## src/rtl/pipe_stage_skid.sv

```systemverilog
// Pipeline register with a one-entry skid buffer between two valid/ready stages.
// Latency: one cycle from input transfer to output when the stage drains.
// Backpressure: in_ready drops only when both entries are held, so a stalled
//   downstream never loses the entry that was in flight.
//
// Ports:
//   clk, rst              single clock, synchronous active-high reset
//   flush                 drop every held entry this cycle
//   in_valid/in_ready     upstream handshake; in_ctrl, in_rd, in_data payload
//   out_valid/out_ready   downstream handshake; out_ctrl, out_rd, out_data payload
//   occupancy             number of entries held (0..2)
module pipe_stage_skid #(
  parameter int DATA_WIDTH = 32,
  parameter int CTRL_WIDTH = 8,
  parameter int WIDTH      = 5
) (
  input  logic                  clk,
  input  logic                  rst,
  input  logic                  flush,
  input  logic                  in_valid,
  output logic                  in_ready,
  input  logic [CTRL_WIDTH-1:0] in_ctrl,
  input  logic [WIDTH-1:0]      in_rd,
  input  logic [DATA_WIDTH-1:0] in_data,
  output logic                  out_valid,
  input  logic                  out_ready,
  output logic [CTRL_WIDTH-1:0] out_ctrl,
  output logic [WIDTH-1:0]      out_rd,
  output logic [DATA_WIDTH-1:0] out_data,
  output logic [1:0]            occupancy
);

  typedef enum logic [1:0] {
    EMPTY = 2'd0,
    ONE   = 2'd1,
    TWO   = 2'd2
  } state_t;

  state_t                state;

  logic                  main_valid;
  logic [CTRL_WIDTH-1:0] main_ctrl;
  logic [WIDTH-1:0]      main_rd;
  logic [DATA_WIDTH-1:0] main_data;

  logic                  skid_valid;
  logic [CTRL_WIDTH-1:0] skid_ctrl;
  logic [WIDTH-1:0]      skid_rd;
  logic [DATA_WIDTH-1:0] skid_data;

  logic                  in_xfer;
  logic                  out_xfer;

  // Ready looks only at our own state plus rst/flush, never at out_ready,
  // so there is no combinational path from downstream back to upstream.
  assign in_ready = (state != TWO) && !rst && !flush;
  assign in_xfer  = in_valid && in_ready;
  assign out_xfer = main_valid && out_ready;

  always_ff @(posedge clk) begin
    if (rst) begin
      state      <= EMPTY;
      main_valid <= 1'b0;
      main_ctrl  <= '0;
      main_rd    <= '0;
      main_data  <= '0;
      skid_valid <= 1'b0;
      skid_ctrl  <= '0;
      skid_rd    <= '0;
      skid_data  <= '0;
    end else if (flush) begin
      // Data is left alone so out_data keeps showing the last payload.
      state      <= EMPTY;
      main_valid <= 1'b0;
      main_ctrl  <= '0;
      main_rd    <= '0;
      skid_valid <= 1'b0;
      skid_ctrl  <= '0;
      skid_rd    <= '0;
    end else begin
      case (state)
        EMPTY: begin
          if (in_xfer) begin
            main_valid <= 1'b1;
            main_ctrl  <= in_ctrl;
            main_rd    <= in_rd;
            main_data  <= in_data;
            state      <= ONE;
          end
        end
        ONE: begin
          if (in_xfer && out_xfer) begin
            // Pass-through: the new entry replaces the one leaving.
            main_ctrl <= in_ctrl;
            main_rd   <= in_rd;
            main_data <= in_data;
          end else if (in_xfer) begin
            // Downstream stalled while upstream already committed: park it.
            skid_valid <= 1'b1;
            skid_ctrl  <= in_ctrl;
            skid_rd    <= in_rd;
            skid_data  <= in_data;
            state      <= TWO;
          end else if (out_xfer) begin
            main_valid <= 1'b0;
            state      <= EMPTY;
          end
        end
        TWO: begin
          if (out_ready) begin
            main_ctrl  <= skid_ctrl;
            main_rd    <= skid_rd;
            main_data  <= skid_data;
            skid_valid <= 1'b0;
            state      <= ONE;
          end
        end
        default: begin
          state      <= EMPTY;
          main_valid <= 1'b0;
          skid_valid <= 1'b0;
        end
      endcase
    end
  end

  assign out_valid = main_valid;
  // A bubble must never carry write enables or a destination downstream.
  assign out_ctrl  = main_valid ? main_ctrl : '0;
  assign out_rd    = main_valid ? main_rd : '0;
  assign out_data  = main_data;
  assign occupancy = (state == TWO) ? 2'd2 : ((state == ONE) ? 2'd1 : 2'd0);

endmodule

```

## config.mk

```make
export PLATFORM = ihp-sg13g2
export DESIGN_NAME = pipe_stage_skid
export DESIGN_NICKNAME = d
export VERILOG_FILES = /design/src/rtl/pipe_stage_skid.sv
export SDC_FILE = /design/constraint.sdc
export NUM_CORES = 1
export LEC_CHECK = 0
export BUFFER_PORTS_ARGS = -buffer_cell sg13g2_buf_2
export CAP_MARGIN = 0
export CORE_MARGIN = 24
export CORE_UTILIZATION = 45
export CTS_BUF_LIST = sg13g2_buf_16
export CTS_CLUSTER_DIAMETER = 150
export CTS_CLUSTER_SIZE = 5
export DETAILED_ROUTE_END_ITERATION = 10
export PLACE_DENSITY = 0.68
export REMOVE_ABC_BUFFERS = 1
export SETUP_SLACK_MARGIN = 0.3
export SLEW_MARGIN = 25
export SYNTH_ARGS = -nofsm -noshare
export SYNTH_HDL_FRONTEND = slang
export SYNTH_SLANG_ARGS = --single-unit
export TNS_END_PERCENT = 20
```

## constraint.sdc

```tcl
create_clock -name clk -period 1.6 [get_ports clk]
set_clock_uncertainty 0.2 [all_clocks]
set_input_delay 0.16 -clock clk [delete_from_list [all_inputs] [get_ports clk]]
set_output_delay 0.16 -clock clk [all_outputs]
set_load 0.05 [all_outputs]
```

==> results of run 1 <==
## synthesized netlist by cell type
cell type	number
nand2b_1	2
a221oi_1	28
nand2_1	159
nand3_1	2
nor3_1	1
tiehi	1
dfrbpq_1	93
buf_16	3
nor2_2	1
mux2_1	32
buf_8	2
buf_4	2
a21o_1	1
nand4_1	1
a21oi_1	82
o21ai_1	2
buf_2	10
and4_1	1
inv_2	1
inv_1	16
nor2b_2	1
or2_1	1
buf_1	32
nor2_1	2
nor2b_1	32
and2_1	27
## power breakdown
part	switching (µW)	internal, µW
registers	17.1	3220
logic	226	200
clock network	695	1540
total	938	4950
## layer usage
layer	track usage	vias up
Metal5	0	-
Metal3	0.09992	71
Metal4	0.001989	0
Metal1	-	2334
Metal2	0.1960	1943
## cell type report
| class | instances | area, µm² | share of cell area |
|---|---|---|---|
| sequential | 93 | 4561 | 0.3791 |
| multi-input combinational | 375 | 3569 | 0.2966 |
| timing repair buffer | 223 | 2346 | 0.1950 |
| clock buffer | 17 | 771.1 | 0.06408 |
| tie | 93 | 675.0 | 0.05609 |
| inverter | 17 | 94.35 | 0.007841 |
| clock inverter | 3 | 16.33 | 0.001357 |
## final timing paths
kind / from / end / slack [ns] / cells past startpoint
worst max register to register: out_valid / out_data[19] / 0.21 / 6
worst min register to register: skid_data[8] / skid_data[8] / 0.10 / 2
worst min-delay path: out_ready / state[1] / 0.03 / 3
worst max-delay path: out_valid / out_data[19] / 0.21 / 6
## what timing repair did
action	4_1_cts	5_1_grt
setup endpoints to repair	95	95
resized for setup	7	3
endpoints found under the hold margin	46	0
hold buffers	46	0
pin swaps	2	2
setup buffers	8	3
## flip-flops by register name (all words and copies together), names as in the netlist
signal     flops
state          2
skid_rd        5
out_data      32
main_rd        5
skid_data     32
main_ctrl      8
out_valid      1
skid_ctrl      8
## metrics by stage
stage	instances	instance area [µm²]
floorplan	578	8894
global placement	743	10350
detailed placement	744	10350
CTS	818	11970
global route	821	12030
finish	821	12030
## kinds of logic after synthesis
| kind of cell | synth area share |
|---|---|
| AOI/OAI and AO/OA | 0.1348 |
| DFF | 0.5200 |
| muxes | 0.06627 |
| buffers and inverters | 0.07186 |
| and+or+nand+nor | 0.2063 |
| other | 0.0008283 |
## worst register-to-register path, stage delays in order, from the launching register on
cell	delay (ns)
dfrbpq_2	0.20
and2_1	0.11
nand3_1	0.11
a221oi_1	0.20
buf_4	0.19
buf_8	0.11
mux2_1	0.16
==> impl_metrics.tcl, run 1 <==
set metrics [dict create \
    cts_root_buf "buf_16" \
    drv_fanout 1 \
    overflow 0 \
    route.metal3.wl_mm 7.352 \
    tightest_slew_ns 0.1896 \
    clock_sinks 93 \
    die_h_um 187.5 \
    die_x_um 187.5 \
    synth.largest_area_cell "dfrbpq_1" \
    final_cell_mix "nand2_1, buf_2, tiehi" \
    critPathSlowestCell "dfrbpq_2" \
    report.final.slew_viol_count 0 \
    critical_path_required_ns 1.49 \
    fmax_ghz 0.7186 \
    syn_area_per_cell_um2 16.38 \
    vias 4348 \
    synthCells 535 \
    area_growth_syn_to_layout_pct 37.34 \
    antenna_found_initial 0 \
    track_usage 0.07170 \
    num_rows 36 \
    antenna_cells 0 \
    crit_type "flip-flop to flip-flop" \
    ys_types 26 \
    netlist_area_mm2 0.008762 \
    dr.pass1.iters 4 \
    setup-tns-final_ns 0 \
    crit_fanout 8 \
    finalPower_uw 5892 \
    slew_headroom 0.9244 \
    dieArea_mm2 0.03517 \
    fin_crit_sh 0.8697 \
    htreeDepth 4 \
    place_ws_ns 0.03719 \
    power_density_mw_per_mm2 489.7 \
    final_common_cell "nand2_1" \
    p_leak_uw 0.5066 \
    grt_max_degree 17 \
    detailed_place_hpwl_mm 14.82 \
    synth_warnings 1 \
    start_util 0.4625 \
    rsz0062_at_grt "true" \
    routed_wl_mm 18.79 \
    fillCellCount 977 \
    cts_buffers 17 \
    initialDrtViolationCount 296 \
    viasPerCell 5.296 \
    slowest_delay_ns 0.20 \
    drtAntennaViolNets 0 \
    taps 0 \
    timing.hold.ws_ns 0.02676 \
    final_layout_size_suffix_gt1_frac 0.1681 \
    clk_pin_slew_ns 0.02 \
    outcome "complete, but fails checks" \
    drv_cap 0 \
    ir_worst_vdd_v 0.01313 \
    grt_pass1_vias 4569 \
    crit_family "buffers and inverters" \
    worstHoldPathType "input pin to flip-flop" \
    post-route-util 0.6352 \
    cts_tree "done" \
    gp_congestion 0.5091 \
    cp_num_buf_inv 2 \
    drc 0 \
    wl_metal4_um 476 \
    port_buffers 98 \
    startpoint_type "flip-flop" \
    ioPinCount 99 \
    netlist_top_cells_area "dfrbpq_1, nand2_1, a21oi_1, mux2_1, a221oi_1" \
    hold_violations 0 \
    grt_pass1_wl_mm 29.67 \
    finalSetupViolCount 0 \
    wirelength_metal2_mm 10.96 \
    core_mm2 0.01894 \
    finalCriticalPeriod_ns 1.392 \
    endpoint_kind "flip-flop" \
    synth_top_area_share 0.5200 \
    setup_ws_ns 0.2085 \
    ys_seq_area_frac 0.5200 \
    critical_path.cell_chain "and2_1, nand3_1, a221oi_1, buf_4, buf_8, mux2_1" \
    nets 870 \
    post_drt_wl_per_cell_um 22.88 \
    violations "fanout limit" \
    top_layer "Metal4" \
    clock_path_buffers 2 \
    clk_latency_ns 0.21 \
    synth_seq_cells 93 \
    crit_arrival_ns 1.28 \
]
Note: power is estimated with default switching activity, not from simulation.
==> run 2, diff against run 1 <==
- ABC_AREA: unset -> 1
- SLEW_MARGIN: 25 -> unset
==> impl_metrics.tcl, run 2 <==
set metrics [dict create \
    outcome "complete, but fails checks" \
    violations "fanout limit" \
    nets 941 \
    die_x_um 187.1 \
    port_buffers 98 \
    grt_pass1_wl_mm 28.84 \
    cts_root_buf "buf_16" \
    synth_top_area_share 0.5236 \
    critPathSlowestCell "dfrbpq_2" \
    critical_path_required_ns 1.49 \
    instances_no_fill 892 \
    routed_wl_mm 18.34 \
    grt_max_degree 17 \
    crit_fanout 8 \
    post-synth-top-count-cell "dfrbpq_1" \
    htreeDepth 4 \
    dr.pass1.iters 4 \
    gp_congestion 0.5027 \
    ioPinCount 99 \
    clk_latency_ns 0.21 \
    worstHoldPathType "input pin to flip-flop" \
    setup_ws_ns 0.1309 \
    slowest_delay_ns 0.20 \
    hold_violations 0 \
    post_drt_wl_per_cell_um 20.57 \
    endpoint_kind "flip-flop" \
    num_rows 36 \
    cp_num_buf_inv 5 \
    initialDrtViolationCount 181 \
    synthCells 589 \
    area_growth_syn_to_layout_pct 42.54 \
    drv_fanout 1 \
    timing.hold.ws_ns 0.06107 \
    dieArea_mm2 0.03499 \
    core_mm2 0.01888 \
    synth_seq_cells 93 \
    fmax_ghz 0.6807 \
    report.final.slew_viol_count 0 \
    finalSetupViolCount 0 \
    numPlacedInstances 811 \
    crit_arrival_ns 1.36 \
    clk_pin_slew_ns 0.03 \
    synth_commonest_cells "dfrbpq_1, a21oi_1, inv_1, nor2_1, nand2_1" \
    viasPerCell 5.015 \
    ir_worst_vdd_v 0.01101 \
    fin_crit_sh 0.9182 \
    vias 4473 \
    cts_tree "done" \
    synth.largest_area_cell "dfrbpq_1" \
    cts_buffers 17 \
    clock_path_buffers 2 \
    critical_path.cell_chain "inv_2, nand2_2, nand3_1, buf_2, nor2_2, inv_4, buf_8, buf_2, o21ai_1, a21oi_1" \
    ys_types 23 \
    final_common_cell "buf_2" \
    final_cell_mix "buf_2, tiehi, dfrbpq_1" \
    power_density_mw_per_mm2 484.8 \
    synth_warnings 1 \
    track_usage 0.07223 \
    antenna_found_initial 0 \
    place_ws_ns 0.02787 \
    finalCriticalPeriod_ns 1.469 \
    startpoint_type "flip-flop" \
    die_h_um 187.1 \
    drtAntennaViolNets 0 \
    final_layout_size_suffix_gt1_frac 0.1872 \
    fillCellCount 965 \
    rsz0062_at_grt "true" \
    slew_headroom 0.9225 \
    grt_pass1_vias 4662 \
    antenna_cells 0 \
    drc 0 \
    syn_area_per_cell_um2 14.77 \
    start_util 0.4610 \
    overflow 0 \
    path_common_cell "buf_2" \
    taps 0 \
    ys_seq_area_frac 0.5236 \
    drv_cap 0 \
    crit_type "flip-flop to flip-flop" \
    crit_family "buffers and inverters" \
    clock_sinks 93 \
    p_leak_uw 0.4933 \
    netlist_top_cells_area "dfrbpq_1, a21oi_1, nor2_1, o21ai_1, nor2b_1" \
    tightest_slew_ns 0.1943 \
    detailed_place_hpwl_mm 14.06 \
    netlist_area_mm2 0.008702 \
    synth-main-ff-cell "dfrbpq_1" \
]
-- run 2: metal layers --
layer   global-route usage  up-vias  wire length (µm)
Metal1                   -     2473                 -
Metal5                   0        -                 0
Metal2              0.1886     1896             10210
Metal4            0.003648        0               757
Metal3              0.1065      104              7381
-- run 2: final timing paths --
| kind | from | endpoint | slack (ns) | cells after the start |
|---|---|---|---|---|
| max reg2reg | state[0] | skid_ctrl[7] | 0.13 | 10 |
| max | state[0] | skid_ctrl[7] | 0.13 | 10 |
| min | rst | out_data[23] | 0.06 | 4 |
| min reg2reg | skid_data[27] | skid_data[27] | 0.09 | 2 |
-- run 2: where the power goes --
group          switching, µW  internal [µW]  total [µW]
registers               18.9           3230        3250
clock network            690           1540        2230
logic                    276            261         537
total                    985           5030        6010
-- run 2: final cells by class --
type / instances / area [µm²] / area share
Clock inverter: 3 / 16.33 / 0.001317
Timing Repair Buffer: 232 / 2671 / 0.2153
Inverter: 70 / 390.1 / 0.03145
Sequential cell: 93 / 4558 / 0.3675
Clock buffer: 17 / 771.1 / 0.06217
Multi-Input combinational cell: 384 / 3322 / 0.2678
Tie cell: 93 / 675.0 / 0.05442
-- run 2: what timing repair did --
item,4_1_cts,5_1_grt
hold buffers,48,0
setup buffers,7,6
endpoints found under the setup margin,99,100
pin swaps,2,7
endpoints found under the hold margin,48,0
gates resized for setup,24,23
-- run 2: logic make-up after synthesis --
group / Yosys count / share of synthesized area
AO/OA/AOI/OAI: 140 / 0.1472
buffers and inverters: 111 / 0.09675
AND/OR/NAND/NOR: 244 / 0.2317
flip-flops: 93 / 0.5236
other: 1 / 0.0008340
-- run 2: metrics by stage --
stage / util / total power (µW) / setup TNS (ns) / cell area [µm²]
floorplan: - / 3534 / -108.36 / 8916
global placement: 0.5531 / 3692 / 0 / 10440
detailed placement: 0.5531 / 3700 / 0 / 10440
CTS: 0.6484 / 6046 / 0 / 12240
global route: 0.6571 / 6187 / 0 / 12400
finish: 0.6571 / 6013 / 0 / 12400
-- run 2: worst reg2reg max path, stage delays in order, from the launching register on --
cell and delay, ns:
dfrbpq_2 0.20, inv_2 0.04, nand2_2 0.04, nand3_1 0.16, buf_2 0.14, nor2_2 0.09, inv_4 0.08, buf_8 0.10
buf_2 0.12, o21ai_1 0.12, a21oi_1 0.06
==> run 3, diff against run 2 <==
- CORE_MARGIN: 24 -> unset
- clock period: 1.6 -> 1.9 ns (I/O delays scaled with it)
==> impl_metrics.tcl, run 3 (synthesized netlist as in run 2, its figures left out) <==
set metrics [dict create \
    die_x_um 174.1 \
    finalPower_uw 5037 \
    post_drt_wl_per_cell_um 19.72 \
    drv_fanout 1 \
    violations "fanout limit" \
    cts_tree "done" \
    setup-tns-final_ns 0 \
    slowest_delay_ns 0.20 \
    final_cell_mix "buf_2, tiehi, dfrbpq_1" \
    core_mm2 0.01888 \
    wirelength_metal2_mm 9.599 \
    rsz0062_at_grt "false" \
    crit_arrival_ns 1.37 \
    finalSetupViolCount 0 \
    report.final.slew_viol_count 0 \
    gp_congestion 0.5066 \
    endpoint_kind "flip-flop" \
    ioPinCount 99 \
    initialDrtViolationCount 241 \
    drc 0 \
    drtAntennaViolNets 0 \
    num_rows 36 \
    finalCriticalPeriod_ns 1.475 \
    top_layer "Metal4" \
    vias 4388 \
    clk_latency_ns 0.21 \
    grt_max_degree 17 \
    htreeDepth 4 \
    taps 0 \
    critical_path_required_ns 1.79 \
    route.metal3.wl_mm 6.968 \
    post-route-util 0.6275 \
    crit_fanout 8 \
    cts_root_buf "buf_16" \
    final_common_cell "buf_2" \
    grt_pass1_vias 4524 \
    critPathSlowestCell "dfrbpq_2" \
    wl_metal4_um 544 \
    detailed_place_hpwl_mm 13.07 \
    rrSetupSlack_ns 0.42 \
    antenna_found_initial 0 \
    hold_violations 0 \
    slew_headroom 0.9336 \
    critical_path.cell_chain "inv_2, nand2_2, nand3_1, a21oi_2, nor2b_2, buf_4, inv_2, buf_4, nor2_1, nor3_1" \
    timing.hold.ws_ns 0.01814 \
    viasPerCell 5.055 \
    routed_wl_mm 17.11 \
    p_leak_uw 0.5068 \
    startpoint_type "flip-flop" \
    crit_type "flip-flop to flip-flop" \
    nets 917 \
    start_util 0.4610 \
    tightest_slew_ns 0.1664 \
    die_h_um 174.1 \
    antenna_cells 0 \
    cts_buffers 17 \
    dr.pass1.iters 4 \
    clock_path_buffers 2 \
    ir_worst_vdd_v 0.004693 \
    track_usage 0.07849 \
    fin_crit_sh 0.7764 \
    final_layout_size_suffix_gt1_frac 0.1717 \
    outcome "complete, but fails checks" \
    overflow 0 \
    power_density_mw_per_mm2 425.2 \
    postPlaceCellArea_mm2 0.01029 \
    clk_pin_slew_ns 0.03 \
    worstHoldPathType "input pin to flip-flop" \
    grt_pass1_wl_mm 27.65 \
    fin_area_mm2 0.01185 \
    drv_cap 0 \
    dieArea_mm2 0.03030 \
    clock_sinks 93 \
    fmax_ghz 0.6779 \
    area_growth_syn_to_layout_pct 36.13 \
    port_buffers 98 \
]
run 3: cell count changes in the layout (fill, tap and decap cells not counted), moves of 2 or more:
cell	previous run	this run
buf_1	49	45
buf_2	114	116
buf_16	20	17
buf_8	11	0
nor2b_2	4	1
nor2b_1	41	44
dlygate4sd3_1	48	41
run 3: final cells by class:
class	instances	area [µm²]
fill	1031	7031
sequential	93	4558
multi-input combinational	384	3300
timing repair buffer	208	2136
clock buffer	17	771.1
tie	93	675.0
inverter	70	390.1
clock inverter	3	16.33
run 3: per-layer routing:
metal | global-route usage | vias to the layer above
Metal3 | 0.1125 | 84
Metal2 | 0.2131 | 1883
Metal1 | - | 2421
Metal4 | 0.0005969 | 0
Metal5 | 0 | -
run 3: timing repair:
action	in CTS	in global routing
setup buffers	2	2
hold endpoints to repair	41	0
gates resized for setup	7	20
pin swaps	1	1
gates cloned	0	0
hold buffers	41	0
setup endpoints to repair	67	80
run 3: final timing paths:
check / end / start / depth (start not counted)
max reg2reg: main_rd[3] / state[0] / 10
min reg2reg: skid_rd[2] / skid_rd[2] / 2
max: main_rd[3] / state[0] / 10
min: skid_ctrl[3] / rst / 4
run 3: per-stage QoR:
step / worst slack, ns / cells
after CTS: 0.2408 / 866
final: 0.4249 / 868
after global routing: 0.2904 / 868
after floorplan: -1.152 / 640
after global placement: 0.2184 / 803
after detailed placement: 0.1241 / 803
run 3: critical path, delay by kind of cell (launching register included):
| family | cells | cell delay (ns) |
|---|---|---|
| simple gates | 5 | 0.49 |
| buf+inv | 4 | 0.38 |
| flops | 1 | 0.20 |
| compound gates | 1 | 0.09 |
run 3: where the power goes:
| part | total, µW | switching (µW) | internal (µW) |
|---|---|---|---|
| Clock | 1900 | 600 | 1290 |
| Sequential | 2730 | 15.1 | 2720 |
| Combinational | 407 | 222 | 185 |
| Total | 5040 | 838 | 4200 |
